**src/rtl/indirect_csr_pkg.sv**
```systemverilog
// Shared command, response and state encodings for the indirect CSR bridge.
package indirect_csr_pkg;

  localparam logic [1:0] CMD_NOOP    = 2'd0;
  localparam logic [1:0] CMD_READ    = 2'd1;
  localparam logic [1:0] CMD_WRITE   = 2'd2;
  localparam logic [1:0] CMD_INVALID = 2'd3;

  localparam logic [1:0] RESP_OKAY   = 2'b00;
  localparam logic [1:0] RESP_SLVERR = 2'b10;
  localparam logic [1:0] RESP_DECERR = 2'b11;

  typedef enum logic [1:0] {IDLE, ISSUE, WAIT, DONE} state_e;

endpackage

```
**src/rtl/indirect_csr_bridge.sv**
```systemverilog
// Four-phase indirect CSR slave fanning out to NUM_CH pulse-handshake targets,
// with channel decode, per-access timeout and a saturating error counter.
module indirect_csr_bridge
  import indirect_csr_pkg::*;
#(
  parameter int CMD_W       = 16,
  parameter int AW          = 19,
  parameter int DW          = 64,
  parameter int NUM_CH      = 4,
  parameter int CH_SEL_W    = (NUM_CH > 1) ? $clog2(NUM_CH) : 1,
  parameter int CH_AW       = AW - CH_SEL_W,
  parameter int TIMEOUT_CYC = 1024
) (
  input  logic                 i_csr_clk,
  input  logic                 i_csr_rst_n,
  input  logic [CMD_W-1:0]     i_csr_cmd,
  input  logic [AW-1:0]        i_csr_addr,
  input  logic [DW-1:0]        i_csr_writedata,
  output logic [DW-1:0]        o_csr_readdata,
  output logic                 o_csr_ack,
  output logic [1:0]           o_csr_rresp,
  output logic [1:0]           o_csr_bresp,
  output logic [NUM_CH-1:0]    o_ch_read,
  output logic [NUM_CH-1:0]    o_ch_write,
  output logic [CH_AW-1:0]     o_ch_addr,
  output logic [DW-1:0]        o_ch_writedata,
  input  logic [NUM_CH*DW-1:0] i_ch_readdata,
  input  logic [NUM_CH-1:0]    i_ch_ack,
  input  logic [NUM_CH-1:0]    i_ch_err,
  output logic                 o_busy,
  output logic [7:0]           o_err_count
);

  localparam int TW = $clog2(TIMEOUT_CYC + 1);

  state_e              state;
  logic                is_write;
  logic [CH_SEL_W-1:0] ch;
  logic [TW-1:0]       tmo_cnt;

  logic [1:0]          cmd_op;
  logic [CH_SEL_W-1:0] ch_dec;
  logic                dec_err;
  logic                unused_cmd;

  // Completion of the current access this cycle, with its response and data.
  logic                fin;
  logic [1:0]          fin_resp;
  logic [DW-1:0]       fin_rdata;

  assign cmd_op     = i_csr_cmd[1:0];
  assign unused_cmd = ^i_csr_cmd;
  assign ch_dec     = i_csr_addr[AW-1 -: CH_SEL_W];
  assign dec_err    = 32'(ch_dec) >= 32'(NUM_CH);
  assign o_busy     = (state != IDLE);

  always_comb begin
    // NOTE: every output of this block gets a default first so no latch is inferred.
    fin       = 1'b0;
    fin_resp  = RESP_OKAY;
    fin_rdata = '0;
    case (state)
      IDLE: begin
        if (cmd_op == CMD_INVALID) begin
          fin      = 1'b1;
          fin_resp = RESP_SLVERR;
        end else if (cmd_op != CMD_NOOP && dec_err) begin
          fin      = 1'b1;
          fin_resp = RESP_DECERR;
        end
      end
      WAIT: begin
        if (i_ch_ack[ch]) begin
          fin      = 1'b1;
          fin_resp = i_ch_err[ch] ? RESP_SLVERR : RESP_OKAY;
          if (!is_write) fin_rdata = i_ch_readdata[ch*DW +: DW];
        end else if (tmo_cnt == TW'(TIMEOUT_CYC - 1)) begin
          fin      = 1'b1;
          fin_resp = RESP_SLVERR;
          if (!is_write) fin_rdata = '1;
        end
      end
      default: ;
    endcase
  end

  // NOTE: sequential state uses non-blocking assignments so every register samples pre-edge values.
  always_ff @(posedge i_csr_clk or negedge i_csr_rst_n) begin
    if (!i_csr_rst_n) begin
      state          <= IDLE;
      is_write       <= 1'b0;
      ch             <= '0;
      tmo_cnt        <= '0;
      o_csr_ack      <= 1'b0;
      o_csr_readdata <= '0;
      o_csr_rresp    <= RESP_OKAY;
      o_csr_bresp    <= RESP_OKAY;
      o_ch_read      <= '0;
      o_ch_write     <= '0;
      o_ch_addr      <= '0;
      o_ch_writedata <= '0;
    end else begin
      o_ch_read  <= '0;
      o_ch_write <= '0;
      case (state)
        IDLE: begin
          if (cmd_op != CMD_NOOP) begin
            is_write       <= (cmd_op == CMD_WRITE);
            ch             <= ch_dec;
            o_ch_addr      <= i_csr_addr[CH_AW-1:0];
            o_ch_writedata <= i_csr_writedata;
            if (fin) begin
              state          <= DONE;
              o_csr_ack      <= 1'b1;
              o_csr_readdata <= '0;
              o_csr_rresp    <= fin_resp;
              o_csr_bresp    <= fin_resp;
            end else begin
              state <= ISSUE;
              if (cmd_op == CMD_WRITE) o_ch_write <= NUM_CH'(1) << ch_dec;
              else                     o_ch_read  <= NUM_CH'(1) << ch_dec;
            end
          end
        end
        ISSUE: begin
          state   <= WAIT;
          tmo_cnt <= '0;
        end
        WAIT: begin
          if (fin) begin
            state          <= DONE;
            o_csr_ack      <= 1'b1;
            o_csr_readdata <= fin_rdata;
            o_csr_rresp    <= is_write ? RESP_OKAY : fin_resp;
            o_csr_bresp    <= is_write ? fin_resp  : RESP_OKAY;
          end else begin
            tmo_cnt <= tmo_cnt + 1'b1;
          end
        end
        DONE: begin
          if (cmd_op == CMD_NOOP) begin
            state          <= IDLE;
            o_csr_ack      <= 1'b0;
            o_csr_readdata <= '0;
            o_csr_rresp    <= RESP_OKAY;
            o_csr_bresp    <= RESP_OKAY;
          end
        end
        default: state <= IDLE;
      endcase
    end
  end

  always_ff @(posedge i_csr_clk or negedge i_csr_rst_n) begin
    if (!i_csr_rst_n) begin
      o_err_count <= '0;
    end else if (fin && fin_resp != RESP_OKAY && o_err_count != 8'hFF) begin
      o_err_count <= o_err_count + 8'd1;
    end
  end

endmodule

```
**config.mk**
```make
export PLATFORM = ihp-sg13g2
export DESIGN_NAME = indirect_csr_bridge
export DESIGN_NICKNAME = d
export VERILOG_FILES = /design/src/rtl/indirect_csr_pkg.sv /design/src/rtl/indirect_csr_bridge.sv
export SDC_FILE = /design/constraint.sdc
export NUM_CORES = 1
export LEC_CHECK = 0
export BUFFER_PORTS_ARGS = -buffer_cell sg13g2_buf_4
export CORE_ASPECT_RATIO = 0.8
export CORE_MARGIN = 20
export CORE_UTILIZATION = 52
export CTS_BUF_LIST = sg13g2_buf_8
export CTS_CLUSTER_DIAMETER = 50
export DETAILED_ROUTE_END_ITERATION = 8
export GPL_ROUTABILITY_DRIVEN = 0
export GPL_TIMING_DRIVEN = 0
export PLACE_DENSITY = 0.89
export SLEW_MARGIN = 20
export SYNTH_ARGS = -nofsm -noshare
export SYNTH_HDL_FRONTEND = slang
export SYNTH_SLANG_ARGS = --single-unit
```
**constraint.sdc**
```tcl
create_clock -name i_csr_clk -period 3.1 [get_ports i_csr_clk]
set_input_delay 0 -clock i_csr_clk [delete_from_list [all_inputs] [get_ports i_csr_clk]]
set_output_delay 0 -clock i_csr_clk [all_outputs]
set_load 0.01 [all_outputs]
```
Word level (Yosys, flattened, before mapping)
Index checks and enable logic that the tools add are counted.

Logic and storage cells: 93. Bits in registers: 182. Input port bits: 365. Output and inout port bits: 167.

Equal/unequal tests: 12. Reduce and logical (&&, ||, !) cells: 14. Add/sub/neg operators: 2. Muxes and demuxes: 49. $lt $le $gt $ge: 1. Shift operators: 2.

Operator list (count): 64-bit 2-to-1 mux (8); 256-bit by 9-bit variable part select with 64-bit output (1); 64-bit case mux with 3 select lines (1); 4-bit 2-to-1 mux (8); 2-bit 2-to-1 mux (14); 11-bit case mux with 2 select lines (1); 2-bit case mux with 3 select lines (2); 11-bit by 1-bit adder with 11-bit output (second input constant) (1); 11-bit by 10-bit equality test with 1-bit output (second input constant) (1); 11-bit 2-to-1 mux (1); 2-bit inequality test (second input constant) (5); 8-bit by 1-bit adder with 8-bit output (second input constant) (1); 2-bit equality test (second input constant) (4); 1-bit 2-to-1 mux (8); 8-bit inequality test (second input constant) (1); 2-bit case mux with 4 select lines (1); 2-bit nonzero test (4); 3-bit AND reduction (2); 5-bit AND reduction (1); 1-bit binary-select mux with 2-bit select (2); 2-bit logical NOT (2); 2-bit case mux with 2 select lines (1); 2-bit AND reduction (2); 1-bit by 2-bit << shifter with 4-bit output (first input constant) (1); other kinds (6) (7).

Depth between registers and ports, before layout
Gate-level depths: netlist of run 1.

Depth after elaboration: 8. Depth in mapped cells: 10. Mapped depth without buffers: 6.

Worst setup path after synthesis of run 1
Ideal clock, no wire load.

Path type: reg2reg. Start point: register ch[0]. End point: register o_csr_readdata[17]. Path buffers: 5. Setup slack: 1733 ps. Required time: 2983 ps. Clock period less this slack: 1367 ps. Cell stages (with the launch flop): 11. Arrival time: 1251 ps. Library setup time: 117 ps. Cell sequence: dfrbpq_1 > buf_4 > mux4_1 > nand2b_2 > or2_1 > buf_4 > o21ai_1 > buf_4 > buf_16 > buf_8 > a21o_1.

Cells in the longest elaborated chain, start to end: 6. Elaborated cells on any way between the ends: 12. Classes of those cells: eq/ne (2); shift (1); mux (8); reduce/logical (1).

Ends and longest elaborated chain: start, declared (line indirect_csr_bridge.sv:38) `logic [CH_SEL_W-1:0] ch;`; start signal, assigned (line indirect_csr_bridge.sv:109) `ch <= ch_dec;`; parallel branches: the longest is 6 deep, another holds 256-bit by 9-bit variable part select with 64-bit output; end signal, assigned (line indirect_csr_bridge.sv:133) `o_csr_readdata <= fin_rdata;`; end, declared (line indirect_csr_bridge.sv:19) `output logic [DW-1:0] o_csr_readdata,`.

Parallel ways; which one is timed is not known. The select of a mux whose other input is x is not followed. A chain may end at the register's enable or synchronous reset.

Worst setup path in the final report of run 1
Start point: register ch[1]. End point: register o_csr_readdata[51].

Same word-level chain as after synthesis.

==> run summary, run 1 <==
The run finished, with violations left. The checks that failed: max-fanout violations. The die covers 48050 µm².

In the post-synthesis netlist, the cell with the most instances is dfrbpq_1. Dividing the detail-routed wire length by the instance count gives 44.87 µm. The logs give 532 for the number of I/O pins and 1815 for the total number of nets in the final design.

Metal2 layer usage reported by global route: 48.20%. The run gives 0 as the number of antenna violations at the first check in global routing. The internal power of the cells totals 8.579 mW. The clock passes through at most 3 buffers. Portion of total power attributed to combinational logic: 41.8%. The most instantiated flip-flop cell in the synthesis netlist was dfrbpq_1.

The average cell area after synthesis was 23.33 µm²; the number of register bits inferred by synthesis was 180. Summing internal, switching and leakage power gives 11.94 mW. The number of pins exceeding their max-slew limit in the final report is 0, and the count of instances resized after the clock tree is built is 0. The flow inserted 0 tap cells.

For the number of max-fanout violations in the final report, the log shows 1. Of all cell types, the one taking the most synthesized area is dfrbpq_1. The tools report the number of detailed-route iterations in the first pass as 5. Count of distinct cell types in the synthesized netlist: 36.

The run gives 1 as the warning count from the yosys run. The share of the Yosys chip area taken by registers is 52.93%. Setup total negative slack on the finished layout was measured at 0 ns.

Starting density of the core: 53.83%. The top-area cell type share of the netlist area was 52.93%. For the number of endpoints with negative hold slack in the final report, the log shows 0. After detailed routing, the number of remaining DRC violations is 0. The final routed wirelength across all metal layers is 65.52 mm, and the y dimension of the die is 200.1 µm. First-pass GRT wire length: 91.27 mm.

Number of maximum-capacitance violations: 0. The routed via count divided by cell count was 6.673; the fraction of layout instances using a drive strength above 1 was 40.96%. Global routing consumed, on the Metal3 layer, 23.55% of the routing resources.

The portion of total power attributed to the clock network came out at 16.1%. Worst slew margin relative to its limit: 81.89%. Setup repair after global routing left no endpoint under its margin. At the placement stage, the worst setup path has a slack of 0.8827 ns. Per report_power, the sequential group accounts for 42.1% of the total. The detail route stage leaves a number of antenna-violating nets equal to 0. The worst hold path belongs to the class in -> reg. The number of setup buffers added after CTS is 0. The critical path class was reg -> reg. The number of clock buffers added by TritonCTS is 49. In this run the clock root is driven by a buf_8. The run gives 9872 as the number of global-route vias before repair.

The antenna diode count came out at 0. The switching share of power is 28.17%. After global routing, the most crowded layer is Metal2. The data arrival time of the worst path was 2.40 ns; the final period demand of the worst path was 2.218 ns.

Entering global routing, the biggest net connects 17 pins. The horizontal die dimension was 240.1 µm. The maximum clock rate was 450.8 MHz. The slew at the pin closest to its max-slew limit is 0.4542 ns. TritonCTS built the clock tree.

For the final setup skew, the log shows 0.007839 ns. Sorting the synthesized cells by area gives the leading types as dfrbpq_1 (53%), mux4_1 (15%), mux2_1 (9.6%). After legalization and detailed placement, the total HPWL measured 46.22 mm. STA puts the critical path data required time at 3.28 ns.

The peak ir drop on the vdd network was 6.903 mV. The cell area that synthesis handed to floorplanning was 16660 µm². The portion of the clock cycle consumed by the worst path in the final layout is 71.55%, and the global routing Metal4 resource utilization is 1.384%.

The clock input transition at the sequential cells of the worst setup and hold paths works out to 0.03 ns. Total congestion overflow: 0. The cell count after synthesis came out at 714. Input and output buffers added on the ports amount to 512. The analysis attributes to net switching a power of 3.365 mW.

Of all nets on the critical path, the largest fanout is 8. Row count: 41. CTS saw 180 sinks. The total number of vias is 9742. The area growth from synthesis to layout is 64.21%. Smallest setup slack after layout: 0.8820 ns.

The placeable core area was 30950 µm². Number of levels the H-tree was split into: 5. The static leakage is 559.8 nW, and the global-route usage over all layers is 17.48%.

The starting DRC count in detailed routing is 885. The endpoint type of the worst setup path is a flop. The tools report the sort of element at the start of the critical path as a flop. Total setup violations reported at the end of the flow: 0. Dividing total power by cell area gives a power density of 436.6 nW/µm². Sorting the synthesized cells by how often they occur yields dfrbpq_1 (180), mux2_1 (88), a21oi_1 (78), nand2_1 (78). At the later pin of the worst-skew pair, clock insertion delay measures 0.31 ns.
==> per-layer routing <==
| metal | routed length (µm) | share of wire, % |
|---|---|---|
| Metal5 | 22 | 0.034 |
| Metal4 | 4217 | 6.4 |
| Metal3 | 25300 | 39 |
| Metal2 | 35980 | 55 |
==> stage by stage <==
stage	utilization (%)	hold slack (ns)	std cells	area, µm²
after detailed placement	79.87	0.1753	1312	24720
after floorplan	-	0.07182	715	16670
after global routing	88.40	0.1285	1460	27360
final	88.40	0.1381	1460	27360
after global placement	77.87	0.1681	1227	24100
after CTS	88.40	0.1209	1460	27360
==> layout by cell type (no fill, tap or decap), types with 3 or more instances in the layout <==
| cell type | netlist | final |
|---|---|---|
| nand4_1 | 4 | 4 |
| xor2_1 | 3 | 3 |
| buf_4 | 13 | 525 |
| mux4_1 | 66 | 66 |
| and3_1 | 4 | 4 |
| dlygate4sd3_1 | 0 | 87 |
| nor2_1 | 19 | 19 |
| a21oi_1 | 78 | 78 |
| a21o_1 | 66 | 66 |
| buf_2 | 13 | 13 |
| nor2b_1 | 5 | 5 |
| nor3_1 | 5 | 5 |
| nand2_1 | 78 | 78 |
| inv_1 | 4 | 16 |
| a22oi_1 | 3 | 3 |
| dfrbpq_1 | 180 | 180 |
| nand3_1 | 11 | 11 |
| nand2b_1 | 9 | 9 |
| buf_1 | 33 | 118 |
| buf_8 | 4 | 53 |
| o21ai_1 | 6 | 6 |
| mux2_1 | 88 | 88 |
| and2_1 | 3 | 3 |
| nand3b_1 | 4 | 4 |
==> kinds of logic (layout without fill, tap and decap cells) <==
kind of cell	Yosys count	in the layout	synth area share, %
DFF	180	180	52.93
muxes	154	154	24.68
AOI/OAI and AO/OA	154	154	9.888
buffers and inverters	68	813	4.247
and+or+nand+nor	152	152	7.776
xor gates and xnor gates	5	5	0.4356
other	1	2	0.04356
==> state kept, by name, summed over array words and instances (netlist names), 4 cells and up <==
name	flops
o_ch_addr	17
o_ch_writedata	64
o_ch_read	4
o_ch_write	4
o_err_count	8
tmo_cnt	11
o_csr_readdata	64
==> worst paths after layout <==
check                      cells after the start                             end                       start  slack [ns]
setup / recovery                              12  o_csr_readdata[51]$_DFFE_PN0P_           ch[1]$_DFFE_PN0P_        0.88
setup reg to reg                              12  o_csr_readdata[51]$_DFFE_PN0P_           ch[1]$_DFFE_PN0P_        0.88
hold / removal                                 5   o_csr_readdata[8]$_DFFE_PN0P_            i_ch_readdata[8]        0.14
hold reg to reg                                2      o_err_count[3]$_DFFE_PN0P_  o_err_count[3]$_DFFE_PN0P_        0.30
min in group asynchronous                      3  o_csr_readdata[52]$_DFFE_PN0P_                 i_csr_rst_n        0.22
max in group asynchronous                      6      o_err_count[5]$_DFFE_PN0P_                 i_csr_rst_n        2.06
==> final cells by class <==
type                       count  area [µm²]
timing repair buffer         684        9469
sequential                   180        8818
multi-input combinational    465        7127
fill                         835        3589
clock buffer                  49        1156
buffer                        64       685.8
clock inverter                12       65.32
inverter                       4       21.77
tie                            2       14.52
==> power groups by stage <==
stage	clock network (mW)	registers, mW	logic (mW)
2_1_floorplan	0	5.06	2.33
3_3_place_gp	0	4.95	4.46
3_5_place_dp	0	4.98	4.71
4_1_cts	1.86	4.97	4.82
5_1_grt	2.00	5.09	5.23
6_report	1.92	5.03	4.99
==> critical path: stages (launching register included) <==
cell and delay [ns]:
dfrbpq_1 0.17, buf_1 0.26, mux4_1 0.25, nand2b_2 0.18
or2_1 0.14, buf_4 0.09, o21ai_1 0.06, buf_4 0.15
buf_16 0.07, buf_1 0.24, buf_8 0.15, buf_1 0.18
a21o_1 0.17
==> what timing repair did <==
| action | in CTS | in global routing |
|---|---|---|
| hold buffers | 87 | 0 |
| endpoints found under the setup margin | 0 | 0 |
| hold endpoints to repair | 95 | 0 |
Note: power is estimated with default switching activity, not from simulation.
==> run 2: changes to the inputs <==
--- a/config.mk
+++ b/config.mk
@@ -5,16 +5,17 @@
 export SDC_FILE = /design/constraint.sdc
 export NUM_CORES = 1
 export LEC_CHECK = 0
+export ABC_AREA = 1
 export BUFFER_PORTS_ARGS = -buffer_cell sg13g2_buf_4
 export CORE_ASPECT_RATIO = 0.8
 export CORE_MARGIN = 20
-export CORE_UTILIZATION = 52
+export CORE_UTILIZATION = 49
 export CTS_BUF_LIST = sg13g2_buf_8
 export CTS_CLUSTER_DIAMETER = 50
 export DETAILED_ROUTE_END_ITERATION = 8
 export GPL_ROUTABILITY_DRIVEN = 0
 export GPL_TIMING_DRIVEN = 0
-export PLACE_DENSITY = 0.89
+export PLACE_DENSITY = 0.82
 export SLEW_MARGIN = 20
 export SYNTH_ARGS = -nofsm -noshare
 export SYNTH_HDL_FRONTEND = slang
==> constraint.sdc (replaced) <==
create_clock -name i_csr_clk -period 2.3 [get_ports i_csr_clk]
set_input_delay 0 -clock i_csr_clk [delete_from_list [all_inputs] [get_ports i_csr_clk]]
set_output_delay 0 -clock i_csr_clk [all_outputs]
set_load 0.01 [all_outputs]
==> run summary, run 2 <==
Counting the fill cells in the layout gives 1343. The worst path uses 93.52% of the clock period. After clock tree synthesis, the clock-pin slew on the worst setup and hold paths is 0.03 ns. After synthesis, the cell types taking the most area are dfrbpq_1 (49%), mux2_1 (8.2%), o21ai_1 (7.1%). The top cell type by area accounts for 49.18% of the synthesized area. The biggest area contributor in the post-synthesis netlist is dfrbpq_1. For the number of pins exceeding their max-slew limit in the final report, the log shows 0. The Metal3 routed wirelength is 27.29 mm, and the antenna diode count is 0.

Each instance of the synthesized netlist takes up on average 15.42 µm². The logic depth of the worst register-to-register path is 12, and the total negative setup slack is 0 ns. In the final layout, the registers with the most flip-flops are o_ch_writedata: 64 flops, o_csr_readdata: 64 flops, o_ch_addr: 17 flops. The number of clock buffers added by TritonCTS is 49.

Number of I/O pins: 532. The logs give 0 for the count of instances resized after the clock tree is built and 17 for the maximum number of pins on one net before global-route repair. The power per unit of standard cell area is 566.7 nW/µm², and the routed via count divided by cell count is 6.020. Headroom to the max-slew limit came out at 84.36%.

The clock network latency to the later pin of the worst-skew pair was 0.31 ns. After layout, the worst setup slack is 0.1490 ns. Based on the critical path, the design can be clocked at up to 464.9 MHz. Dominant cell by count in the synthesized netlist: dfrbpq_1.

The Metal4 layer wire length in the routed design was 4.798 mm. The warning count from the yosys run was 1; the number of global-route vias before repair was 11703. For this block, the initial DRC count from the detailed router was 843.

Count of distinct cell types in the synthesized netlist: 27. For this run, the slowest stage of the critical path takes 0.33 ns. The detailed router put a total of 37.16 mm of wire on Metal2. In this run the number of H-tree levels came out at 5. For the first-pass GRT wire length, the log shows 98.58 mm. Once detail routing completed, the nets flagged for antenna violations numbered 0.

The die covers 53590 µm². For this run, the leading register cell type out of synthesis is dfrbpq_1. The critical path in this run is classified as reg -> reg. The region available for standard cell placement spans 35530 µm².

The number of well taps is 0. In this run the static leakage power is 725.5 nW. The critical path goes through nand2_2 -> nor3_2 -> nand3_1 -> nor2b_2 -> nand3_1 -> nor3_1 -> buf_4 -> buf_1 -> buf_8 -> buf_1 -> o21ai_1 -> nand2_1. Wire length per cell after detailed routing: 35.85 µm. Worst hold path class: in -> reg.

The initial utilization of the core area, before any placement, comes to 50.47%. Setup repair after global routing left no endpoint under its margin. The portion of the post-synthesis area used by sequential elements was 49.18%; the fraction of layout instances using a drive strength above 1 was 30.46%.

The tools report the endpoint type of the worst setup path as a flop. The total congestion overflow was 0; the number of maximum-capacitance violations was 0. In this run the core area contains 44 standard-cell rows.

The logs give 0 for the number of antenna violations at the first check in global routing and 180 for the number of sinks on the clock net. Summing all placed instances gives a cell area of 26240 µm². In this run the post-CTS setup repair buffer count came out at 0. For the pin with the worst max-slew slack, the measured transition is 0.3922 ns. The data required time at the worst endpoint was 2.48 ns.

The slowest stage of the critical path belongs to the cell buf_1. The checks that failed: max-fanout violations. The library cells used most frequently in the layout, excluding fill and tap cells, are buf_4 (519), buf_1 (185), dfrbpq_1 (180).

The number of buffer and inverter stages on the critical path was 4; the number of input and output port buffers inserted was 515. The flow ran to the end, but the final reports show violations. The number of cells traversed by the worst hold path is 5.

The total of hold buffers inserted after clock tree synthesis is 86. Most frequent standard cell in the layout excluding fill and tap cells: buf_4. After technology mapping, the gate count stands at 1163. Clock skew on the completed layout was measured at 0.01484 ns. The logs give 3 for the largest buffer count on any clock path and 81.26% for the utilization of the core after routing. The detailed router placed 11678 vias in this run. TritonCTS built the clock tree. The die is 211.1 µm tall. Root buffer cell: buf_8.

Setup violations remaining at the end of the flow were counted as 0. In this run the worst path has a maximum fanout of 8. The run gives 17930 µm² as the combined area of all synthesized cells. STA puts the critical path data arrival time at 2.33 ns. The HPWL after detailed placement is 52.92 mm. The die is 253.9 µm wide. The routed design has 69.54 mm of wire.

The worst-case IR drop observed on VDD is 16.72 mV. Cell class contributing the biggest share of worst-path delay: buffers and inverters. Relative to the synthesized area, the layout overhead comes to 60.98%.

The number of detailed-route iterations in the first pass was 4; the final period demand of the worst path was 2.151 ns. The number of max-fanout violations in the final report came out at 1. At the placement stage, the worst setup path has a slack of 0.2169 ns. The run gives 0 as the number of endpoints with negative hold slack in the final report. The critical path crosses 12 cells after its start point.

The final layout contains 2295 nets. The detailed-route DRC error count is 0. After synthesis, the most frequently instantiated cells are dfrbpq_1 (180), nand2_1 (166), o21ai_1 (141).

The global-route usage over all layers was 16.69%; the number of register bits inferred by synthesis was 180. The worst setup path is launched from a flop. With fillers left out, the area of the finished cells amounts to 28870 µm².
[run 2: cell types whose count changed in the layout (fill, tap and decap cells not counted), sizes merged, moves of 6 or more]
cell / previous run / this run
a21o: 66 / 2
o21ai: 6 / 141
buf: 710 / 768
nand2: 78 / 170
nor3: 5 / 14
nand2b: 10 / 134
a21oi: 78 / 140
mux2: 88 / 81
inv: 16 / 106
nor2: 20 / 14
mux4: 66 / 0
nand3: 11 / 77
[run 2: metal layers]
metal,share of wire (%),track usage [%],vias up
Metal2,53,44.09,5582
Metal1,-,-,5547
Metal4,6.9,1.745,10
Metal5,0.42,0.2046,-
Metal3,39,23.28,539
[run 2: cell families after synthesis]
group           after synthesis  share of synthesized area, %
simple gates                424                         19.85
compound gates              286                         14.54
buf+inv                     184                         7.629
flops                       180                         49.18
mux                          81                         8.196
xor+xnor                      7                        0.5666
other cells                   1                       0.04047
[run 2: area by class of cell]
| class | count | area (µm²) | area share (%) |
|---|---|---|---|
| plain buffers | 90 | 854.6 | 2.960 |
| clock buffers | 49 | 1156 | 4.004 |
| clock inverters | 12 | 65.32 | 0.2263 |
| inverters | 94 | 513.5 | 1.779 |
| multi-input cells | 798 | 7738 | 26.81 |
| flip-flops and latches | 180 | 8818 | 30.55 |
| tie cells | 2 | 14.52 | 0.05028 |
| repair buffers | 715 | 9707 | 33.63 |
[run 2: power by group]
group	switching (mW)	internal [mW]	total, mW
combinational	3.62	3.28	6.91
sequential	0.629	6.23	6.86
clock	1.02	1.58	2.60
[run 2: stage by stage]
step	power [mW]	hold slack, ns	std cells
after floorplan	9.841	0.05790	1164
after global placement	12.84	0.1514	1679
after detailed placement	13.39	0.1513	1793
after CTS	16.04	0.02534	1940
after global routing	17.09	0.04043	1940
final	16.36	0.04041	1940
[run 2: worst register-to-register path, delay by kind of cell (launching register included)]
family	cells	stage delay (ns)
buffers and inverters	4	0.85
AND/OR/NAND/NOR	7	0.84
flip-flops	1	0.21
AO/OA/AOI/OAI	1	0.13
[run 2: path summary, 6_finish.rpt]
kind / startpoint / endpoint / slack, ns
max: tmo_cnt[0]$_DFFE_PN0P_ / o_csr_readdata[10]$_DFFE_PN0P_ / 0.15
min: i_ch_readdata[196] / o_csr_readdata[4]$_DFFE_PN0P_ / 0.04
max reg2reg: tmo_cnt[0]$_DFFE_PN0P_ / o_csr_readdata[10]$_DFFE_PN0P_ / 0.15
min reg2reg: tmo_cnt[10]$_DFFE_PN0P_ / tmo_cnt[10]$_DFFE_PN0P_ / 0.28
max in group asynchronous: i_csr_rst_n / o_ch_writedata[46]$_DFFE_PN0P_ / 1.30
min in group asynchronous: i_csr_rst_n / o_ch_writedata[60]$_DFFE_PN0P_ / 0.10
==> run 3: changes to the inputs <==
--- a/config.mk
+++ b/config.mk
@@ -5,11 +5,10 @@
 export SDC_FILE = /design/constraint.sdc
 export NUM_CORES = 1
 export LEC_CHECK = 0
-export ABC_AREA = 1
 export BUFFER_PORTS_ARGS = -buffer_cell sg13g2_buf_4
 export CORE_ASPECT_RATIO = 0.8
 export CORE_MARGIN = 20
-export CORE_UTILIZATION = 49
+export CORE_UTILIZATION = 48
 export CTS_BUF_LIST = sg13g2_buf_8
 export CTS_CLUSTER_DIAMETER = 50
 export DETAILED_ROUTE_END_ITERATION = 8
==> run summary, run 3 (synthesis gave the netlist of run 1 again) <==
Peak ir drop on the vdd network: 26.62 mV. In this run the post-CTS setup repair buffer count came out at 0. For the final database, setup skew stands at 0.007710 ns.

The number of global-route vias before repair is 9511. Leaving out fill and tap cells, the most frequent cell in the layout is buf_4. At the pin with the least slew margin, the transition time is 0.4205 ns. The logs give 0 for the number of antenna violations at the first check in global routing and 43 for the row count. The total CTS buffers was 49.

Across the placement rows, the number of tap cells is 0. The number of antenna diodes in the final layout is 0. The floorplan step defined a core boundary enclosing 33780 µm². The tools report the utilization of the core after routing as 80.98%. The routed via count divided by cell count came out at 6.062. The tools report the total congestion overflow as 0.

In the layout the commonest cells are buf_4 (525), dfrbpq_1 (180), buf_1 (118). The worst setup path is of the reg -> reg kind. The antenna violation net count after detailed routing was 0; the maximum number of pins on one net before global-route repair was 17. The starting density of the core came out at 49.32%. The power per unit of standard cell area was 574.6 nW/µm²; the number of detailed-route iterations in the first pass was 4. Dividing the detail-routed wire length by the instance count gives 39.59 µm. After detailed placement, the total cell area comes to 24720 µm². In this run the clock root is driven by a buf_8. For this design the static power due to leakage is 718.1 nW. The final reports fail on max-fanout violations. The endpoint type of the worst setup path was a flop.

The placed wire-length estimate came out at 45.35 mm. The final route contains 8851 vias. The die covers 51300 µm². For this block, the initial DRC count from the detailed router was 431.

The tools report the total number of nets in the final design as 1815. For the data arrival time of the worst path, the log shows 2.30 ns. The post-route netlist has 40.96% of its cells at a drive strength greater than 1. For the finished layout, the period the worst path requires is 2.115 ns. The run gives 5 as the number of levels the H-tree was split into. The area growth from synthesis to layout is 64.21%. The finished layout cell area is 27360 µm², and the clock input transition at the sequential cells of the worst setup and hold paths is 0.03 ns. Measured against its own limit, the worst slew margin works out to 83.23%. The worst hold path class is in -> reg. The flow ran to the end, but the final reports show violations. The portion of the clock cycle consumed by the worst path in the final layout was 91.94%. After detailed routing, the total wire length is 57.81 mm. The total setup violations reported at the end of the flow is 0.

The total negative setup slack was 0 ns. For the maximum clock rate, the log shows 472.9 MHz. Hold is met by 0.1308 ns. Max-cap violations in this run came to 0.

Of all nets on the critical path, the largest fanout is 8. The logs give 0 for the number of endpoints with negative hold slack in the final report and 0 for the detailed-route DRC error count. The largest registers in the layout are o_ch_writedata: 64 flops, o_csr_readdata: 64 flops, o_ch_addr: 17 flops. The clock network latency to the later pin of the worst-skew pair is 0.31 ns. The number of placed instances, taps included, is 1312.

The run gives 3 as the largest buffer count on any clock path. Measured along the x axis, the die boundary spans 248.3 µm. For the number of max-fanout violations in the final report, the log shows 1. The number of sinks on the clock net was 180.

Setup repair after global routing left no endpoint under its margin. TritonCTS built the clock tree. From bottom edge to top edge, the die measures 206.6 µm. Once layout is complete, the cells apart from fillers number 1460. The first-pass GRT wire length is 81.47 mm. The number of input and output port buffers inserted was 512. The global-route usage over all layers was 14.49%.

STA classifies the critical path startpoint as a flop. Data on the critical path is required at its endpoint by 2.48 ns. The logs give 0 for the number of pins exceeding their max-slew limit in the final report and 532 for the number of I/O pins.
## run 3: cell count changes in the layout (fill, tap and decap cells not counted), moves of 7 or more
cell,delta
nand2b_1,-125
a21o_1,+64
o21ai_1,-135
mux2_1,+7
mux4_1,+66
buf_2,+8
nor3_1,-8
a21oi_1,-62
nand3_1,-66
inv_1,-89
buf_1,-67
nand2_1,-88
## run 3: worst paths after layout
kind                       cells after the start  slack [ns]                             end                     from
setup / recovery                              12        0.19  o_csr_readdata[29]$_DFFE_PN0P_        ch[1]$_DFFE_PN0P_
hold / removal                                 4        0.13           o_csr_ack$_DFFE_PN0P_              i_ch_ack[2]
setup reg to reg                              12        0.19  o_csr_readdata[29]$_DFFE_PN0P_        ch[1]$_DFFE_PN0P_
hold reg to reg                                2        0.28         tmo_cnt[10]$_DFFE_PN0P_  tmo_cnt[10]$_DFFE_PN0P_
max in group asynchronous                      5        1.48  o_csr_readdata[15]$_DFFE_PN0P_              i_csr_rst_n
min in group asynchronous                      3        0.18      o_err_count[1]$_DFFE_PN0P_              i_csr_rst_n
## run 3: metal layers
metal	up-vias	routed length (µm)	track usage [%]
Metal5	-	0	0
Metal4	0	1541	0.3453
Metal3	178	23760	21.11
Metal2	4337	32500	38.60
Metal1	4336	-	-
## run 3: metrics by stage
step / worst slack [ns] / power (mW)
after detailed placement: 0.2228 / 12.99
after global placement: 0.6447 / 12.67
after CTS: 0.1605 / 15.62
final: 0.1853 / 15.72
after global routing: 0.06943 / 16.31
after floorplan: 0.9328 / 9.955
## run 3: repair_timing
action                                 4_1_cts  5_1_grt
gates resized for setup                      0        0
endpoints found under the hold margin       95        0
hold buffers                                87        0
## run 3: worst max-delay path, cell delays in order (launching register included)
cell and delay (ns):
dfrbpq_1 0.17, buf_1 0.20, mux4_1 0.24, nand2b_2 0.18, or2_1 0.15, buf_4 0.09
o21ai_1 0.05, buf_4 0.15, buf_16 0.08, buf_1 0.22, buf_8 0.14, buf_1 0.17
a21o_1 0.15
## run 3: cell type report
type,count,area [µm²]
timing repair buffer,684,9469
sequential,180,8818
multi-input combinational,465,7127
fill,1148,6425
clock buffer,49,1156
buffer,64,685.8
clock inverter,12,65.32
inverter,4,21.77
tie,2,14.52
## run 3: report_power, final
group | internal, mW | total (mW) | switching (mW)
registers | 6.15 | 6.70 | 0.555
logic | 3.83 | 6.49 | 2.65
clock network | 1.58 | 2.53 | 0.954
